### src/rtl/gpu_instruction_queue.sv
// gpu_instruction_queue
// Buffers 35-bit GPU instructions between the instruction source and the GPU.
// A DEPTH-entry circular store feeds a single registered output stage that is
// handed to the GPU with a valid/accept handshake.
//
// Build option: define GPU_INSTRUCTION_QUEUE_FENCE_EN to make FENCE entries
// (opcode bits == FENCE_OPCODE) hold issue until the next VGA frame start.
// Without it FENCE entries are ordinary instructions and VS is unused.
//
// Ports:
//   Clk               system clock, rising edge
//   Reset             asynchronous, active-high reset
//   WriteInstruction  instruction from the producer
//   WriteValid        producer offers WriteInstruction
//   WriteReady        queue can accept a write this cycle (Count != DEPTH)
//   VS                vertical sync, active-low
//   Instruction       registered instruction to the GPU
//   InstructionValid  Instruction holds a valid entry
//   InstructionAccept GPU consumes Instruction this cycle
//   Count             entries in storage, excluding the output register
//   Stalled           waiting for a frame start after a FENCE
//   Overflow          sticky: a write was offered while WriteReady=0
module gpu_instruction_queue #(
  parameter int          INSTR_WIDTH  = 35,
  parameter int          DEPTH        = 16,
  parameter int          ADDR_WIDTH   = 4,
  parameter logic [2:0]  FENCE_OPCODE = 3'b111
) (
  input  logic                   Clk,
  input  logic                   Reset,
  input  logic [INSTR_WIDTH-1:0] WriteInstruction,
  input  logic                   WriteValid,
  output logic                   WriteReady,
  input  logic                   VS,
  output logic [INSTR_WIDTH-1:0] Instruction,
  output logic                   InstructionValid,
  input  logic                   InstructionAccept,
  output logic [ADDR_WIDTH:0]    Count,
  output logic                   Stalled,
  output logic                   Overflow
);

`ifdef GPU_INSTRUCTION_QUEUE_FENCE_EN
  typedef enum logic [1:0] {IDLE = 2'd0, PRESENT = 2'd1, WAIT_FRAME = 2'd2} state_t;
`else
  typedef enum logic [1:0] {IDLE = 2'd0, PRESENT = 2'd1} state_t;
`endif

  logic [INSTR_WIDTH-1:0] mem_r [DEPTH];
  logic [ADDR_WIDTH-1:0]  wptr_r, rptr_r;
  logic [ADDR_WIDTH:0]    count_r;
  logic [INSTR_WIDTH-1:0] instr_r, instr_nxt_s;
  logic                   valid_r, valid_nxt_s;
  logic                   stalled_r, stalled_nxt_s;
  logic                   overflow_r;
  state_t                 state_r, state_nxt_s;
  logic                   full_s, empty_s, write_s, pop_s;
  logic [INSTR_WIDTH-1:0] head_s;
  logic                   head_fence_s;
  logic                   frame_edge_s;

  assign full_s     = (count_r == (ADDR_WIDTH+1)'(DEPTH));
  assign empty_s    = (count_r == (ADDR_WIDTH+1)'(0));
  assign write_s    = WriteValid && !full_s;
  assign head_s     = mem_r[rptr_r];

`ifdef GPU_INSTRUCTION_QUEUE_FENCE_EN
  logic vs_prev_r;

  assign head_fence_s = (head_s[INSTR_WIDTH-1 -: 3] == FENCE_OPCODE);
  // Falling edge of VS: high on the previous edge, low on this one.
  assign frame_edge_s = vs_prev_r && !VS;

  // One-deep VS history for frame-edge detection.
  always_ff @(posedge Clk or posedge Reset) begin
    if (Reset) begin
      vs_prev_r <= 1'b1;
    end else begin
      vs_prev_r <= VS;
    end
  end
`else
  logic unused_vs_s;

  assign head_fence_s = 1'b0;
  assign frame_edge_s = 1'b0;
  assign unused_vs_s  = VS;
`endif

  // Next-state and output-stage decode; pops only from IDLE or on an accept.
  always_comb begin
    pop_s         = 1'b0;
    state_nxt_s   = state_r;
    instr_nxt_s   = instr_r;
    valid_nxt_s   = valid_r;
    stalled_nxt_s = stalled_r;
    case (state_r)
      IDLE: begin
        if (!empty_s) begin
          pop_s = 1'b1;
        end else begin
          pop_s = 1'b0;
        end
      end
      PRESENT: begin
        if (InstructionAccept && !empty_s) begin
          pop_s = 1'b1;
        end else if (InstructionAccept) begin
          valid_nxt_s = 1'b0;
          state_nxt_s = IDLE;
        end else begin
          pop_s = 1'b0;
        end
      end
`ifdef GPU_INSTRUCTION_QUEUE_FENCE_EN
      WAIT_FRAME: begin
        if (frame_edge_s) begin
          stalled_nxt_s = 1'b0;
          state_nxt_s   = IDLE;
        end else begin
          stalled_nxt_s = 1'b1;
        end
      end
`endif
      default: begin
        valid_nxt_s   = 1'b0;
        stalled_nxt_s = 1'b0;
        state_nxt_s   = IDLE;
      end
    endcase

    // A popped FENCE is swallowed; anything else becomes the presented entry.
    if (pop_s && head_fence_s) begin
`ifdef GPU_INSTRUCTION_QUEUE_FENCE_EN
      valid_nxt_s   = 1'b0;
      stalled_nxt_s = 1'b1;
      state_nxt_s   = WAIT_FRAME;
`endif
    end else if (pop_s) begin
      instr_nxt_s = head_s;
      valid_nxt_s = 1'b1;
      state_nxt_s = PRESENT;
    end else begin
      instr_nxt_s = instr_nxt_s;
    end
  end

  // Storage array; contents need no reset since the pointers define validity.
  always_ff @(posedge Clk) begin
    if (write_s) begin
      mem_r[wptr_r] <= WriteInstruction;
    end
  end

  // Pointers, occupancy, output stage, FSM and sticky overflow.
  always_ff @(posedge Clk or posedge Reset) begin
    if (Reset) begin
      wptr_r     <= '0;
      rptr_r     <= '0;
      count_r    <= '0;
      instr_r    <= '0;
      valid_r    <= 1'b0;
      stalled_r  <= 1'b0;
      overflow_r <= 1'b0;
      state_r    <= IDLE;
    end else begin
      if (write_s) begin
        wptr_r <= wptr_r + ADDR_WIDTH'(1);
      end
      if (pop_s) begin
        rptr_r <= rptr_r + ADDR_WIDTH'(1);
      end
      if (write_s && !pop_s) begin
        count_r <= count_r + (ADDR_WIDTH+1)'(1);
      end else if (pop_s && !write_s) begin
        count_r <= count_r - (ADDR_WIDTH+1)'(1);
      end
      if (WriteValid && full_s) begin
        overflow_r <= 1'b1;
      end
      instr_r   <= instr_nxt_s;
      valid_r   <= valid_nxt_s;
      stalled_r <= stalled_nxt_s;
      state_r   <= state_nxt_s;
    end
  end

  assign WriteReady       = !full_s;
  assign Instruction      = instr_r;
  assign InstructionValid = valid_r;
  assign Count            = count_r;
  assign Stalled          = stalled_r;
  assign Overflow         = overflow_r;

endmodule

### config.mk
export PLATFORM = ihp-sg13g2
export DESIGN_NAME = gpu_instruction_queue
export DESIGN_NICKNAME = d
export VERILOG_FILES = /design/src/rtl/gpu_instruction_queue.sv
export SDC_FILE = /design/constraint.sdc
export NUM_CORES = 1
export LEC_CHECK = 0
export BUFFER_PORTS_ARGS = -buffer_cell sg13g2_buf_2
export CAP_MARGIN = 40
export CORE_MARGIN = 17
export CORE_UTILIZATION = 35
export DETAILED_ROUTE_END_ITERATION = 7
export PLACE_DENSITY_LB_ADDON = 0.2
export SYNTH_ARGS = -nofsm -noshare
export SYNTH_HDL_FRONTEND = slang
export SYNTH_SLANG_ARGS = --single-unit
### constraint.sdc
create_clock -name Clk -period 4 [get_ports Clk]
set_input_delay 1 -clock Clk [delete_from_list [all_inputs] [get_ports Clk]]
set_output_delay 1 -clock Clk [all_outputs]
set_load 0.03 [all_outputs]
### ihp-sg13g2_excerpts/config.mk
# Some lines of ihp-sg13g2/config.mk
# A value set with ?= is a default, which the design's own settings replace.
export DONT_USE_CELLS += \
sg13g2_lgcp_1 \
sg13g2_sighold \
sg13g2_slgcp_1 \
sg13g2_dfrbp_2
export IO_PLACER_V ?= Metal2
export IO_PLACER_H ?= Metal3
export MIN_ROUTING_LAYER    ?= Metal2
export MAX_ROUTING_LAYER    ?= Metal5
### ihp-sg13g2_excerpts/tech.lef
# Some lines of ihp-sg13g2/lef/sg13g2_tech.lef
LAYER Metal2
  TYPE ROUTING ;
  DIRECTION VERTICAL ;
  PITCH 0.48 ;
  WIDTH 0.20 ;
END Metal2
LAYER Metal3
  TYPE ROUTING ;
  DIRECTION HORIZONTAL ;
  PITCH 0.42 ;
  WIDTH 0.20 ;
END Metal3
LAYER Metal4
  TYPE ROUTING ;
  DIRECTION VERTICAL ;
  PITCH 0.48 ;
  WIDTH 0.20 ;
END Metal4
LAYER Metal5
  TYPE ROUTING ;
  DIRECTION HORIZONTAL ;
  PITCH 0.42 ;
  WIDTH 0.20 ;
END Metal5
# Some lines of ihp-sg13g2/lef/sg13g2_stdcell.lef
SITE CoreSite
  CLASS CORE ;
  SIZE 0.48 BY 3.78 ;
END CoreSite
### ihp-sg13g2_excerpts/setRC.tcl
# Some lines of ihp-sg13g2/setRC.tcl
# Resistance in kohm and capacitance in pF, per um of wire. Final timing uses extracted values instead.
set_layer_rc -layer Metal2 -resistance 2.53519E-03 -capacitance 1.69121E-04
set_layer_rc -layer Metal3 -resistance 1.54329E-03 -capacitance 1.82832E-04
set_layer_rc -layer Metal4 -resistance 6.31424E-04 -capacitance 1.66454E-04
set_layer_rc -layer Metal5 -resistance 6.84051E-04 -capacitance 8.57431E-05
set_wire_rc -signal -resistance 2.07259E-03 -capacitance 1.73072E-04
set_wire_rc -clock -resistance 2.48603E-03 -capacitance 1.44812E-04
### ihp-sg13g2_excerpts/cells.lib
/* Parts of the Liberty data used for synthesis and timing (excerpt, values as in the source).
   Cells: for some kinds of gate, the type with the most total area after synthesis (run 1). Some
   cells of the worst setup path after layout (run 1) are included. Delay tables are given for some
   arcs of that path, cut to the rows and columns near its slews and loads. Where several tables fit
   an arc's edges, the slowest sets its delay; tables that set no delay on this path are left out.
   Further tables are examples, with their first few index points only. Other cells, attributes and
   tables are omitted. */
/* ihp-sg13g2/lib/sg13g2_stdcell_typ_1p20V_25C.lib */
library (sg13g2_stdcell_typ_1p20V_25C) {
  delay_model : table_lookup;
  capacitive_load_unit (1,pf);
  leakage_power_unit : "1pW";
  time_unit : "1ns";
  voltage_unit : "1V";
  nom_temperature : 25;
  nom_voltage : 1.2;
  operating_conditions (sg13g2_stdcell_typ_1p20V_25C) {
    process : 1;
    temperature : 25;
    voltage : 1.2;
  }
  lu_table_template (TIMING_DELAY_7x7ds1) {
    variable_1 : input_net_transition;
    variable_2 : total_output_net_capacitance;
  }
  power_lut_template (passive_POWER_7x1ds1) {
    variable_1 : input_transition_time;
  }
  cell (sg13g2_a21oi_2) {
    area : 14.5152;
    pin (Y) {
      direction : "output";
      function : "!((A1*A2)+B1)";
      timing () {
        related_pin : "B1";
        timing_sense : negative_unate;
        timing_type : combinational;
        when : "(A1 * !A2)";
        cell_rise (TIMING_DELAY_7x7ds1) {
          index_1 ("0.0186, 0.0966");
          index_2 ("0.0468, 0.078");
          values ( \
            "0.177198, 0.267732", \
            "0.212434, 0.303201" \
          );
        }
      }
    }
    pin (A1) {
      direction : "input";
      capacitance : 0.00581304;
      rise_capacitance : 0.00575811;
      fall_capacitance : 0.00586796;
    }
    pin (A2) {
      direction : "input";
      capacitance : 0.00608028;
      rise_capacitance : 0.00617136;
      fall_capacitance : 0.0059892;
    }
    pin (B1) {
      direction : "input";
      capacitance : 0.00564011;
      rise_capacitance : 0.00578165;
      fall_capacitance : 0.00549856;
    }
  }
  cell (sg13g2_a22oi_1) {
    area : 10.8486;
    cell_leakage_power : 138.865;
    pin (Y) {
      direction : "output";
      function : "!((A1*A2)+(B1*B2))";
    }
    pin (A1) {
      direction : "input";
      capacitance : 0.00310361;
      rise_capacitance : 0.00308057;
      fall_capacitance : 0.00312665;
    }
    pin (A2) {
      direction : "input";
      capacitance : 0.00309569;
      rise_capacitance : 0.00314706;
      fall_capacitance : 0.00304433;
    }
    pin (B1) {
      direction : "input";
      capacitance : 0.00303787;
      rise_capacitance : 0.00317505;
      fall_capacitance : 0.0029007;
    }
    pin (B2) {
      direction : "input";
      capacitance : 0.00301539;
      rise_capacitance : 0.00307879;
      fall_capacitance : 0.002952;
    }
  }
  cell (sg13g2_and4_2) {
    area : 16.3296;
    pin (X) {
      direction : "output";
      function : "(A*B*C*D)";
      timing () {
        related_pin : "C";
        timing_sense : positive_unate;
        timing_type : combinational;
        cell_rise (TIMING_DELAY_7x7ds1) {
          index_1 ("0.0186, 0.0966, 0.174");
          index_2 ("0.078, 0.1296, 0.216");
          values ( \
            "0.310518, 0.384186, 0.50492", \
            "0.340481, 0.414482, 0.535171", \
            "0.364783, 0.438867, 0.559717" \
          );
        }
      }
    }
    pin (A) {
      direction : "input";
      capacitance : 0.00237367;
      rise_capacitance : 0.00236495;
      fall_capacitance : 0.0023824;
    }
    pin (B) {
      direction : "input";
      capacitance : 0.00249258;
      rise_capacitance : 0.00253172;
      fall_capacitance : 0.00245345;
    }
    pin (C) {
      direction : "input";
      capacitance : 0.00249039;
      rise_capacitance : 0.00253879;
      fall_capacitance : 0.00244199;
    }
    pin (D) {
      direction : "input";
      capacitance : 0.0024971;
      rise_capacitance : 0.00255491;
      fall_capacitance : 0.00243929;
    }
  }
  cell (sg13g2_buf_1) {
    area : 7.2576;
    pin (X) {
      direction : "output";
      function : "A";
      timing () {
        related_pin : "A";
        timing_sense : positive_unate;
        timing_type : combinational;
        cell_rise (TIMING_DELAY_7x7ds1) {
          index_1 ("0.0186, 0.0966, 0.174, 0.3294, 0.6408");
          index_2 ("0.001, 0.0234, 0.039, 0.0648, 0.108");
          values ( \
            "0.0497009, 0.115315, 0.158891, 0.230819, 0.350969", \
            "0.0829743, 0.149228, 0.192875, 0.26469, 0.385024", \
            "0.103788, 0.170779, 0.214343, 0.286279, 0.406452", \
            "0.132908, 0.202704, 0.246186, 0.317797, 0.437829", \
            "0.172056, 0.249008, 0.292117, 0.363637, 0.483223" \
          );
        }
      }
    }
    pin (A) {
      direction : "input";
      capacitance : 0.00226339;
      rise_capacitance : 0.00229273;
      fall_capacitance : 0.00223405;
    }
  }
  cell (sg13g2_buf_16) {
    area : 45.36;
    cell_leakage_power : 1385.39;
    pin (X) {
      direction : "output";
      function : "A";
    }
    pin (A) {
      direction : "input";
      capacitance : 0.0170499;
      rise_capacitance : 0.0173358;
      fall_capacitance : 0.016764;
    }
  }
  cell (sg13g2_buf_2) {
    area : 9.072;
    pin (X) {
      direction : "output";
      function : "A";
      timing () {
        related_pin : "A";
        timing_sense : positive_unate;
        timing_type : combinational;
        cell_rise (TIMING_DELAY_7x7ds1) {
          index_1 ("0.0186, 0.0966, 0.174, 0.3294, 0.6408");
          index_2 ("0.001, 0.0468, 0.078");
          values ( \
            "0.0560683, 0.126202, 0.169967", \
            "0.0935084, 0.164723, 0.20844", \
            "0.117733, 0.190429, 0.234213", \
            "0.152792, 0.229717, 0.272788", \
            "0.200937, 0.287749, 0.330368" \
          );
        }
      }
    }
    pin (A) {
      direction : "input";
      capacitance : 0.00261926;
      rise_capacitance : 0.002663;
      fall_capacitance : 0.00257552;
    }
  }
  cell (sg13g2_dfrbpq_1) {
    area : 48.9888;
    cell_leakage_power : 510.516;
    pin (Q) {
      direction : "output";
      function : "IQ";
    }
    pin (CLK) {
      direction : "input";
      capacitance : 0.00276968;
      rise_capacitance : 0.00296935;
      fall_capacitance : 0.00253673;
      internal_power () {
        rise_power (passive_POWER_7x1ds1) {
          index_1 ("0.0186, 0.0966");
          values ( \
            "0.0110468, 0.0106605" \
          );
        }
      }
    }
    pin (D) {
      direction : "input";
      capacitance : 0.00141962;
      rise_capacitance : 0.00140953;
      fall_capacitance : 0.00142972;
    }
    pin (RESET_B) {
      direction : "input";
      capacitance : 0.00508666;
      rise_capacitance : 0.00509659;
      fall_capacitance : 0.00507838;
    }
    ff (IQ,IQN) {
      clear : "RESET_B'";
      clocked_on : "CLK";
      next_state : "D";
    }
  }
  cell (sg13g2_inv_2) {
    area : 7.2576;
    pin (Y) {
      direction : "output";
      function : "!(A)";
      timing () {
        related_pin : "A";
        timing_sense : negative_unate;
        timing_type : combinational;
        cell_fall (TIMING_DELAY_7x7ds1) {
          index_1 ("0.0186, 0.0966");
          index_2 ("0.001, 0.0468");
          values ( \
            "0.0173028, 0.0716669", \
            "0.0342181, 0.117249" \
          );
        }
      }
    }
    pin (A) {
      direction : "input";
      capacitance : 0.00567488;
      rise_capacitance : 0.0057764;
      fall_capacitance : 0.00557335;
    }
  }
  cell (sg13g2_mux2_1) {
    area : 18.144;
    cell_leakage_power : 246.339;
    pin (X) {
      direction : "output";
      function : "(!S*A0)+(S*A1)";
      timing () {
        related_pin : "S";
        timing_sense : negative_unate;
        timing_type : combinational;
        when : "(A0 * !A1)";
        cell_fall (TIMING_DELAY_7x7ds1) {
          index_1 ("0.174, 0.3294");
          index_2 ("0.001, 0.0234");
          values ( \
            "0.193266, 0.259153", \
            "0.223782, 0.289763" \
          );
        }
      }
    }
    pin (A0) {
      direction : "input";
      capacitance : 0.00278055;
      rise_capacitance : 0.00282301;
      fall_capacitance : 0.00273808;
    }
    pin (A1) {
      direction : "input";
      capacitance : 0.00288461;
      rise_capacitance : 0.0029269;
      fall_capacitance : 0.00284232;
    }
    pin (S) {
      direction : "input";
      capacitance : 0.00505031;
      rise_capacitance : 0.00509659;
      fall_capacitance : 0.00500403;
    }
  }
  cell (sg13g2_o21ai_1) {
    area : 9.072;
    cell_leakage_power : 126.64;
    pin (Y) {
      direction : "output";
      function : "!((A1+A2)*B1)";
    }
    pin (A1) {
      direction : "input";
      capacitance : 0.00337155;
      rise_capacitance : 0.00346418;
      fall_capacitance : 0.00327892;
    }
    pin (A2) {
      direction : "input";
      capacitance : 0.0033406;
      rise_capacitance : 0.00352754;
      fall_capacitance : 0.00315366;
    }
    pin (B1) {
      direction : "input";
      capacitance : 0.00320963;
      rise_capacitance : 0.00329962;
      fall_capacitance : 0.00311964;
    }
  }
}
# Word level (Yosys, flattened, before mapping)

Memories as Yosys holds them, arrays and structs flattened. A register that Yosys moved wholly into a read port is not among the register bits.
Cells that the tools add are included.

Bits of input ports: 40
Word-level logic and storage cells: 44
RAM bits: 560
Output and inout bits: 44
Memories: 1
Bits in registers: 17

Memory list:

| memory | depth | width | rd ports | clocked after Yosys merged registers in | write ports | RTL line | RTL |
|---|---|---|---|---|---|---|---|
| mem_r  | 16    | 35    | 1        | 1                                       | 1           | 49       | `logic [INSTR_WIDTH-1:0] mem_r [DEPTH];` |

Add/subtract/negate cells: 4
Reductions and logical operators: 13
Muxes and demuxes: 15
Eq/ne operators: 5

Operators by type and width:

| cell                  | count |
|---|---|
| $mux W5               | 2 |
| $add A4 B1 Y4 const B | 2 |
| $mux W1               | 7 |
| $mux W2               | 3 |
| $ne A3 B3 Y1 const B  | 2 |
| $add A5 B1 Y5 const B | 1 |
| $eq A5 B5 Y1 const B  | 1 |
| $logic_and A1 B1 Y1   | 5 |
| $logic_not A5 Y1      | 1 |
| $sub A5 B1 Y5 const B | 1 |
| $logic_not A1 Y1      | 4 |
| $pmux W1 S2           | 2 |
| $pmux W2 S2           | 1 |
| $reduce_and A3 Y1     | 1 |
| $eq A2 B1 Y1 const B  | 1 |
| $logic_not A2 Y1      | 1 |
| $ne A2 B2 Y1 const B  | 1 |
| $reduce_bool A2 Y1    | 1 |

# Logic depth before layout (Yosys ltp)

Gate-level depths: netlist (run 1).

Depth after elaboration: 8
Depth in mapped cells: 9
Depth with buffers taken out: 4

# Worst setup path after synthesis (run 1)

Ideal clock, no wire load.

Path kind: input-to-reg
Start: input WriteValid
End: memory mem_r[11][10]
Buffers on the path: 4
Required time: 3.878 ns
Arrival: 1.851 ns
Setup time: 0.122 ns
Setup slack: 2.027 ns
Stages on the path: 8
Cell sequence: buf_2 -> inv_2 -> a21oi_2 -> buf_8 -> and4_2 -> buf_16 -> buf_16 -> mux2_1

Word-level cells in the longest chain between the ends: 3

Ends and longest elaborated chain:

| element                       | RTL line | RTL |
|---|---|---|
| start: declaration            | 32       | `input logic WriteValid,` |
| $logic_and A1 B1 Y1           | 64       | `assign write_s = WriteValid && !full_s;` |
| $mux W1                       | 150      | `if (write_s) begin` |
| $mux W1 (implied by the code) | 151      | `mem_r[wptr_r] <= WriteInstruction;` |
| end: declaration              | 49       |  |

No other way between the ends.

# Worst setup path after layout (run 1)

Start: input WriteValid
End: memory mem_r[7][25]

The elaborated chain is that of the path after synthesis.

# The excerpt's cells in the synthesized netlist (run 1)

Instances and area:

| library cell                  | count | area (µm²) |
|---|---|---|
| dfrbpq_1                      | 610   | 29883.2 |
| mux2_1                        | 631   | 11448.9 |
| buf_16                        | 55    | 2494.8 |
| buf_1                         | 87    | 631.4 |
| a22oi_1                       | 37    | 401.4 |
| o21ai_1                       | 36    | 326.6 |
| buf_2                         | 27    | 244.9 |
| and4_2                        | 4     | 65.3 |
| a21oi_2                       | 1     | 14.5 |
| inv_2                         | 1     | 7.3 |
| types not in the excerpt (25) | 295   | 7074.3 |
| total                         | 1784  | 52592.6 |

# Worst setup path after layout (run 1), arc by arc

Loads are pin plus wire capacitance. Wire resistance can move a delay away from a plain table lookup.

Path kind: input-to-reg
Arrival at the input port: 1.0000 ns

Arcs:

| library cell | arc   | edges      | input wire delay (ns) | input slew (ns) | fanout | output load (pF) | cell delay (ns) | output arrival (ns) |
|---|---|---|---|---|---|---|---|---|
| buf_2        | A->X  | rise->rise | 0.0004                | 0.0007          | 7      | 0.0340           | 0.0974          | 1.0977 |
| inv_2        | A->Y  | rise->fall | 0.0009                | 0.0780          | 5      | 0.0267           | 0.0728          | 1.1714 |
| a21oi_2      | B1->Y | fall->rise | 0.0001                | 0.0577          | 6      | 0.0479           | 0.1963          | 1.3679 |
| buf_1        | A->X  | rise->rise | 0.0034                | 0.2173          | 8      | 0.0301           | 0.1981          | 1.5694 |
| buf_1        | A->X  | rise->rise | 0.0003                | 0.1292          | 8      | 0.0340           | 0.1875          | 1.7572 |
| and4_2       | C->X  | rise->rise | 0.0003                | 0.1442          | 8      | 0.1088           | 0.3973          | 2.1548 |
| buf_2        | A->X  | rise->rise | 0.0026                | 0.2407          | 6      | 0.0538           | 0.2162          | 2.3736 |
| buf_1        | A->X  | rise->rise | 0.0022                | 0.1180          | 7      | 0.0648           | 0.2689          | 2.6447 |
| mux2_1       | S->X  | rise->fall | 0.0034                | 0.2681          | 1      | 0.0034           | 0.2188          | 2.8669 |

Arrival: 2.8669 ns
Required time: 4.2181 ns
Setup slack: 1.3512 ns

==> results of run 1 <==
-- placed cells by master, fill, tap and decap left out, types with 4 or more instances in the layout --
cell	count
xnor2_1	8
o21ai_1	36
inv_1	42
buf_1	228
nor2b_1	5
mux2_1	631
mux4_1	140
nor3_1	5
buf_16	98
a22oi_1	37
nand3_1	15
nor2_1	7
a21oi_1	5
a221oi_1	5
and4_2	4
tiehi	560
nand2_1	4
buf_2	92
dfrbpq_1	610
-- routing by layer --
layer   vias to the layer above  GRT usage [%]  wire [µm]
Metal5                        -              0          0
Metal4                        0         0.0607        892
Metal3                      118           12.1      44800
Metal2                     7187           16.7      51500
Metal1                     8152              -          -
-- worst max-delay path, stage by stage --
cell and delay [ns]:
buf_2 0.10, inv_2 0.07, a21oi_2 0.20, buf_1 0.20, buf_1 0.19, and4_2 0.40, buf_2 0.22, buf_1 0.27
mux2_1 0.22
-- sequential cells by signal, summed over array words and instances, names as in the netlist --
name,flops
Overflow,1
Instruction,35
state_r,1
Count,5
mem_r,560
rptr_r,4
wptr_r,4
-- layout make-up --
class	count	area [µm²]	share of cell area, %
Clock buffer	98	4450	7.47
Sequential cell	610	29900	50.2
Inverter	43	236	0.396
Timing Repair Buffer	322	2520	4.23
Tie cell	561	4070	6.84
Multi-Input combinational cell	921	18400	30.8
-- metrics by stage --
step | power [mW] | setup slack (ns) | instance area (µm²)
after floorplan | 18.6 | 1.92 | 56700
after global placement | 19.8 | 0.978 | 55100
after detailed placement | 19.9 | 0.925 | 55100
after CTS | 25.4 | 1.35 | 59500
after global routing | 26.3 | 1.23 | 59500
final | 25.2 | 1.35 | 59500
-- power groups by stage --
stage / clock, mW / combinational, mW / sequential (mW)
3_5_place_dp: 0 / 6.57 / 13.4
6_report: 5.42 / 6.50 / 13.3
2_1_floorplan: 0 / 5.52 / 13.1
5_1_grt: 5.72 / 7.07 / 13.5
3_3_place_gp: 0 / 6.53 / 13.3
4_1_cts: 5.49 / 6.62 / 13.3
-- cell families after synthesis --
logic type / Yosys count
AO/OA/AOI/OAI: 85
XOR/XNOR: 11
multiplexers: 771
flip-flops: 610
buffers and inverters: 251
other: 2
AND/OR/NAND/NOR: 54
-- final timing paths --
path                            startpoint               to  slack, ns  cells past startpoint
hold / removal             Instruction[28]  Instruction[28]       0.29                      2
hold reg to reg            Instruction[28]  Instruction[28]       0.29                      2
min in group asynchronous            Reset   Instruction[0]       1.11                      2
max in group asynchronous            Reset   Instruction[7]       2.17                      4
setup reg to reg                  Count[1]     mem_r[7][25]       1.80                      8
setup / recovery                WriteValid     mem_r[7][25]       1.35                      9
==> run metrics, run 1 <==
outcome=complete, but fails checks; failing checks=max-fanout violations; routability cong.=around 0.45; CTS Buf Count=94; # rows=around 100; Clock Path Buffers=3; Sw Pwr=approximately 5.4 mW; RSZ-0062 raised after global routing=no; n_diodes=0; CTS tree=done; slew margin rel.=between 70% and 80%; Initial Utilization=between 30% and 40%; CTS resizes=0; share of cells above drive strength 1=roughly 7.9%; Int Pwr=19.8 mW; worst ir drop on vdd=4.39 mV; largest net degree at the start of global routing=17; largest family of logic cells by synthesized area=multiplexers; register area share after synthesis=approximately 57%; Post-Syn Area=52,600 µm²; cell with the most instances after synthesis=mux2_1; post-synthesis xor/xnor area fraction=less than 1%; flops & latches, synth=610; Worst Max-Slew Pin Slew=approximately 0.64 ns; power density cells=424 nW/µm²; clock network power share=a little over a fifth; synth-to-layout area growth=13.2%; CTS Hold Bufs=0; Final Critical Period=between 2 and 3 ns; Tcrit/Tclk final=between 60 and 70%; die width=about 420 µm; n_taps=0; Chip Height=approximately 420 µm; post-synthesis cell type with the largest combined area=dfrbpq_1; simple logic cell fraction of the synthesized area=1.03%; fill count=between 8,000 and 9,000; Reg power frac=~53%; share of the synthesized area in the top cell type=between 50% and 60%; worst-skew pair later-pin latency=roughly 0.35 ns; Cell variety after synth=35; Slew Limit Fails=0; die area=approximately 180,000 µm²; Vias=15,457; global route overflow=0; Hold WS=between 0.2 and 0.3 ns; final hold vios=0; Max Freq=approximately 380 MHz; routed vias/inst=6.05; # setup viols final=0; mux cell area share after synthesis=between 30% and 40%; Commonest cells post-synth=mux2_1 (631), dfrbpq_1 (610), mux4_1 (140); IO Pins=84; Final #Nets=about 2,600; CP Class=in2reg; Critical Path Sink Type=register; Post-DP HPWL=slightly above 70,000 µm; DR pass1 iterations=4; compound-cell area share of the yosys netlist=under 10%; Leak=between 6000 and 7000 nW; vias in the first global route=17,521; Sw Ratio=21.3%; DR WL/cell=~38 µm; # DRC=0; Core ar.=approximately 150,000 µm²; initial DRC count=~540; Avg Inst Size Synth=29.5 µm²; first-pass GRT wire length=between 100,000 and 150,000 µm; final non-filler cell total=2,555; top cells by area, synth=dfrbpq_1 (57%), mux2_1 (22%), mux4_1 (10%); CP Max Fanout=8; # clock sinks=just over 600; CTS H-tree lvls=4; setup bufs post-CTS=0; Final Core Density=approximately two fifths; required time of the critical path=4.22 ns; Detailed Route WL=97,200 µm; crit path launch type=primary input; Clock transition at path regs=0.02 ns; Routed Antenna Nets=0; combinational share of power=25.8%; PortBufs=81; Post-Syn Instances=~1,800; Root Driver=buf_16; dpl cells=approximately 2,500; Arr. time, crit path=around 2.9 ns; initial antenna violation count=1; Yosys warnings=1; max_cap viols=0; hold crit path type=reg2reg; TNS Setup=0 ns; Setup Skew=0.0191 ns; top_reg_cell synth=dfrbpq_1; pins over their fanout limit=1; total track usage=between 7 and 8%
(Power assumes the default switching activity.)
==> run 2, diff against run 1 <==
ABC_AREA = 1   (was unset)
clock period = 2.65 ns   (was 4 ns; I/O delays follow)
==> run 2 against run 1 <==
The run still ends with max-fanout violations unresolved; area after synthesis rose by 0.93%; critical path depth decreased by 1; non-clock buffer count is 198 higher; synthesized cell count is 71% higher; highest routed layer is now Metal5.
==> run metrics, run 2 <==
Clock Path Buffers=3; Finished Cell Area=61,400 µm²; Critical Path Sink Type=register; post-synthesis cell type with the largest combined area=dfrbpq_1; multi-input logic area=roughly 18,000 µm²; slack of the critical path=0.679 ns; Detailed Route WL=around 110,000 µm; # setup viols final=0; DR WL/cell=28.9 µm; Initial Utilization=35.4%; slew margin rel.=~85%; Max Freq=approximately 510 MHz; # rows=~100; share of cells above drive strength 1=a little under a tenth; dpl cells=3,846; PortBufs=81; Leak=5850 nW; Pwr Total=37.0 mW; n_diodes=0; required time of the critical path=between 2 and 3 ns; worst ir drop on vdd=roughly 11 mV; Post-Syn Instances=roughly 3,000; Hold WS=0.279 ns; Final Core Density=roughly 40%; fill count=9,268; Final #Nets=between 3,000 and 4,000; power density cells=between 600 and 700 nW/µm²; CP most frequent cell=buf_2; Final Critical Period=a little under 2 ns; CTS H-tree lvls=4; Arr. time, crit path=approximately 2.2 ns; CTS tree=done; initial DRC count=roughly 900; final non-filler cell total=a little under 4,000; max_cap viols=0; commonest non-fill, non-tap cell in the layout=o21ai_1; Chip Height=approximately 420 µm; Worst Max-Slew Pin Slew=0.388 ns; hold crit path type=reg2reg; WP buf/inv=4; largest net degree at the start of global routing=17; share of the synthesized area in the top cell type=56.3%; Cell variety after synth=29; TNS Setup=0 ns; Routed Antenna Nets=0; most frequent cells in the layout=o21ai_1 (623), dfrbpq_1 (610), nand2_1 (579); Critical Path Max Stage Delay=about 0.35 ns; vias in the first global route=roughly 23,000; total track usage=8.21%; global route overflow=0; Avg Inst Size Synth=roughly 17 µm²; synth-to-layout area growth=15.7%; crit-path cells=buf_2, nor2b_2, inv_4, nor3_1, nand2_2, buf_2, buf_2, o21ai_1; cell with the most instances after synthesis=o21ai_1; Core ar.=150,000 µm²; Top reg by flops=mem_r; routability cong.=around 0.46; crit path launch type=primary input; failing checks=max-fanout violations; CP top delay family=simple AND/OR/NAND/NOR gates; flops & latches, synth=610; Tcrit/Tclk final=between 70 and 80%; CTS resizes=0; top cells by area, synth=dfrbpq_1 (56%), o21ai_1 (11%), nand2_1 (7.9%); # clock sinks=610; Yosys warnings=1; CTS Buf Count=94; setup slack at placement=0.339 ns; Setup Skew=between 0.01 and 0.015 ns; outcome=complete, but fails checks; RSZ-0062 raised after global routing=no; Vias=approximately 22,000; setup bufs post-CTS=0; IO Pins=84; routed vias/inst=about 5.7; first-pass GRT wire length=around 170,000 µm; top_reg_cell synth=dfrbpq_1; CP max stage cell=nand2_2; pins over their fanout limit=1; die area=approximately 180,000 µm²; Root Driver=buf_16; final hold vios=0; max reg flops=560; CP Max Fanout=8; post-placement cell area=57,000 µm²; register area=29,900 µm²; Post-DP HPWL=about 85,000 µm; initial antenna violation count=0; Slew Limit Fails=0; Commonest cells post-synth=o21ai_1 (623), dfrbpq_1 (610), nand2_1 (579); die width=423 µm; DR pass1 iterations=4; CTS Hold Bufs=0; Post-Syn Area=53,100 µm²; # DRC=0; Clock transition at path regs=roughly 0.02 ns; worst-skew pair later-pin latency=0.35 ns; n_taps=0; CP Class=in2reg; register area share after synthesis=between 50% and 60%
## run 2: logic make-up after synthesis
group / after synthesis / synth area share, %
flops: 610 / 56.3
simple gates: 1237 / 19.3
buf+inv: 342 / 9.01
other cells: 2 / 0.0273
xor+xnor: 9 / 0.246
compound gates: 847 / 15.1
## run 2: layer usage
layer | vias to the layer above | share of wire, % | wire length [µm] | GRT usage (%)
Metal5 | - | 0.027 | 31 | 0
Metal4 | 3 | 1.3 | 1440 | 0.0718
Metal3 | 207 | 46 | 52700 | 14.0
Metal2 | 10229 | 53 | 60000 | 19.2
Metal1 | 11984 | - | - | -
## run 2: final cells by class
cell class | count | share of cell area [%]
Clock buffer | 98 | 7.24
Multi-Input combinational cell | 2093 | 30.0
Sequential cell | 610 | 48.7
Inverter | 62 | 0.570
Tie cell | 561 | 6.63
Timing Repair Buffer | 520 | 6.92
## run 2: path summary, 6_finish.rpt
path | from | to | slack, ns | depth (start not counted)
setup / recovery | WriteValid | mem_r[1][2] | 0.68 | 8
hold / removal | Overflow | Overflow | 0.28 | 1
setup reg to reg | Count[2] | mem_r[1][2] | 0.70 | 10
hold reg to reg | Overflow | Overflow | 0.28 | 1
max in group asynchronous | Reset | Instruction[20] | 1.45 | 4
min in group asynchronous | Reset | Instruction[33] | 0.81 | 2
## run 2: power breakdown
| part | switching [mW] | internal, mW |
|---|---|---|
| clock network | 2.79 | 5.37 |
| logic | 5.76 | 3.57 |
| registers | 1.38 | 18.2 |
==> run 3, diff against run 2 <==
ABC_AREA = 0   (was 1)
clock period = 2.1 ns   (was 2.65 ns; I/O delays follow)
==> run 3 against run 2 <==
The flow still finishes with violations (max-fanout violations); clock power increased by 26%; combinational power increased by 36%; critical path depth decreased by 4; sequential share of layout area increased by 0.83 points; die area decreased by 0.85%; cell area decreased by 1.7%; worst setup slack got worse by 0.45 ns; register-to-register slack got worse by 0.34 ns; largest cell class unchanged; highest routed layer unchanged.
==> run metrics, run 3 (synthesized netlist as in run 1, its figures left out) <==
Core ar.=~150,000 µm²; vias in the first global route=17,778; pins over their fanout limit=1; total track usage=about 7%; post-placement cell area=roughly 56,000 µm²; power density cells=801 nW/µm²; final non-filler cell total=roughly 2,600; # rows=approximately 100; Finished Cell Area=between 60,000 and 70,000 µm²; commonest non-fill, non-tap cell in the layout=mux2_1; IO Pins=84; Chip Height=around 420 µm; Slew Limit Fails=0; RR Startpoint=Count[1]; Final Critical Period=around 1.9 ns; die width=approximately 420 µm; Arr. time, crit path=roughly 1.3 ns; Root Driver=buf_16; Top reg by flops=mem_r; worst ir drop on vdd=8.51 mV; CP max stage cell=dfrbpq_1; crit path launch=Count[1]; final hold vios=0; dpl cells=2,507; crit-path cells=nor4_2, buf_1, nand2_1, buf_2; initial DRC count=between 500 and 600; CP Class=reg2out; failing checks=max-fanout violations; global route overflow=0; Leak=6020 nW; multi-input logic area=around 18,000 µm²; # setup viols final=0; synth-to-layout area growth=14.8%; CTS tree=done; outcome=complete, but fails checks; Vias=between 15,000 and 20,000; die area=roughly 180,000 µm²; worst-skew pair later-pin latency=~0.34 ns; Tcrit/Tclk final=slightly below 90%; Critical Path Sink Type=output pin; PortBufs=81; fill count=between 8,000 and 9,000; clock network power share=21.4%; routability cong.=0.449; Post-DP HPWL=roughly 72,000 µm; Routed Antenna Nets=0; CTS Buf Count=94; share of cells above drive strength 1=11.9%; DR pass1 iterations=4; Initial Utilization=35.2%; DR WL/cell=37.8 µm; CTS resizes=0; combinational share of power=around a quarter; # DRC=0; max_cap viols=0; # clock sinks=610; initial antenna violation count=1; Sw Ratio=roughly a fifth; max reg flops=560; Worst Max-Slew Pin Slew=0.409 ns; CTS H-tree lvls=4; RSZ-0062 raised after global routing=no; CP Max Fanout=8; setup bufs post-CTS=0; TNS Setup=0 ns; Sw Pwr=10.3 mW; hold crit path type=reg2reg; first-pass GRT wire length=about 140,000 µm; required time of the critical path=1.57 ns; n_diodes=0; Final #Nets=2,643; Clock transition at path regs=0.02 ns; slew margin rel.=a little over four fifths; Critical Path Max Stage Delay=0.24 ns; CTS Hold Bufs=0; register area=around 30,000 µm²; crit path launch type=register; Max Freq=around 540 MHz; Detailed Route WL=about 98,000 µm; Worst Hold Launch=Overflow; n_taps=0; routed vias/inst=6.00; Int Pwr=~38 mW; Setup Skew=about 0.0066 ns; largest net degree at the start of global routing=17; most frequent cells in the layout=mux2_1 (631), dfrbpq_1 (610), tiehi (560); Reg power frac=a little over half; Clock Path Buffers=3
## run 3: cell types whose count changed in the layout (fill, tap and decap cells not counted), sizes merged, moves of 13 or more
| cell | before | now |
|---|---|---|
| a21o | 29 | 1 |
| a21oi | 121 | 6 |
| a221oi | 24 | 5 |
| a22oi | 50 | 37 |
| buf | 618 | 470 |
| inv | 62 | 43 |
| mux2 | 0 | 631 |
| mux4 | 0 | 140 |
| nand2 | 666 | 4 |
| nand2b | 222 | 1 |
| nand3 | 279 | 15 |
| nor2 | 52 | 7 |
| o21ai | 623 | 36 |
## run 3: worst max-delay path, delay by kind of cell (launching register included)
kind | cells | cell delay (ns)
and+or+nand+nor | 2 | 0.41
buffers and inverters | 2 | 0.37
DFF | 1 | 0.24
## run 3: worst paths after layout
kind | to | slack [ns] | cells past startpoint
worst max-delay path | WriteReady | 0.23 | 4
worst min-delay path | Overflow | 0.28 | 2
worst max register to register | mem_r[9][30] | 0.36 | 7
worst min register to register | Overflow | 0.28 | 2
max in group asynchronous | Instruction[19] | 1.14 | 4
min in group asynchronous | Instruction[2] | 0.50 | 2
## run 3: routing by layer
metal | vias up | GRT usage [%] | wire length, µm
Metal5 | - | 0 | 2
Metal4 | 2 | 0.0163 | 849
Metal3 | 88 | 12.3 | 45800
Metal2 | 7308 | 16.8 | 51800
Metal1 | 8239 | - | -
## run 3: cell type report
| type | instances | area share [%] |
|---|---|---|
| repair buffers | 372 | 5.60 |
| clock buffers | 98 | 7.36 |
| tie cells | 561 | 6.74 |
| flip-flops and latches | 610 | 49.5 |
| multi-input cells | 921 | 30.4 |
| inverters | 43 | 0.391 |
## run 3: metrics by stage
step           total power [mW]  setup WS [ns]  utilization, %  hold slack, ns
2_1_floorplan              35.4          0.493               -           0.298
5_1_grt                    50.4         0.0584            40.4           0.307
4_1_cts                    48.7          0.116            40.4           0.284
3_3_place_gp               38.1          0.169            37.4           0.279
6_report                   48.3          0.231            40.4           0.283
3_5_place_dp               38.3          0.104            37.4           0.278
## run 3: power by group through the flow
stage          combinational [mW]  clock (mW)  sequential (mW)
2_1_floorplan                10.5           0             24.9
3_3_place_gp                 12.7           0             25.3
3_5_place_dp                 12.8           0             25.5
4_1_cts                      12.9        10.4             25.4
5_1_grt                      13.7        10.9             25.8
6_report                     12.7        10.3             25.3
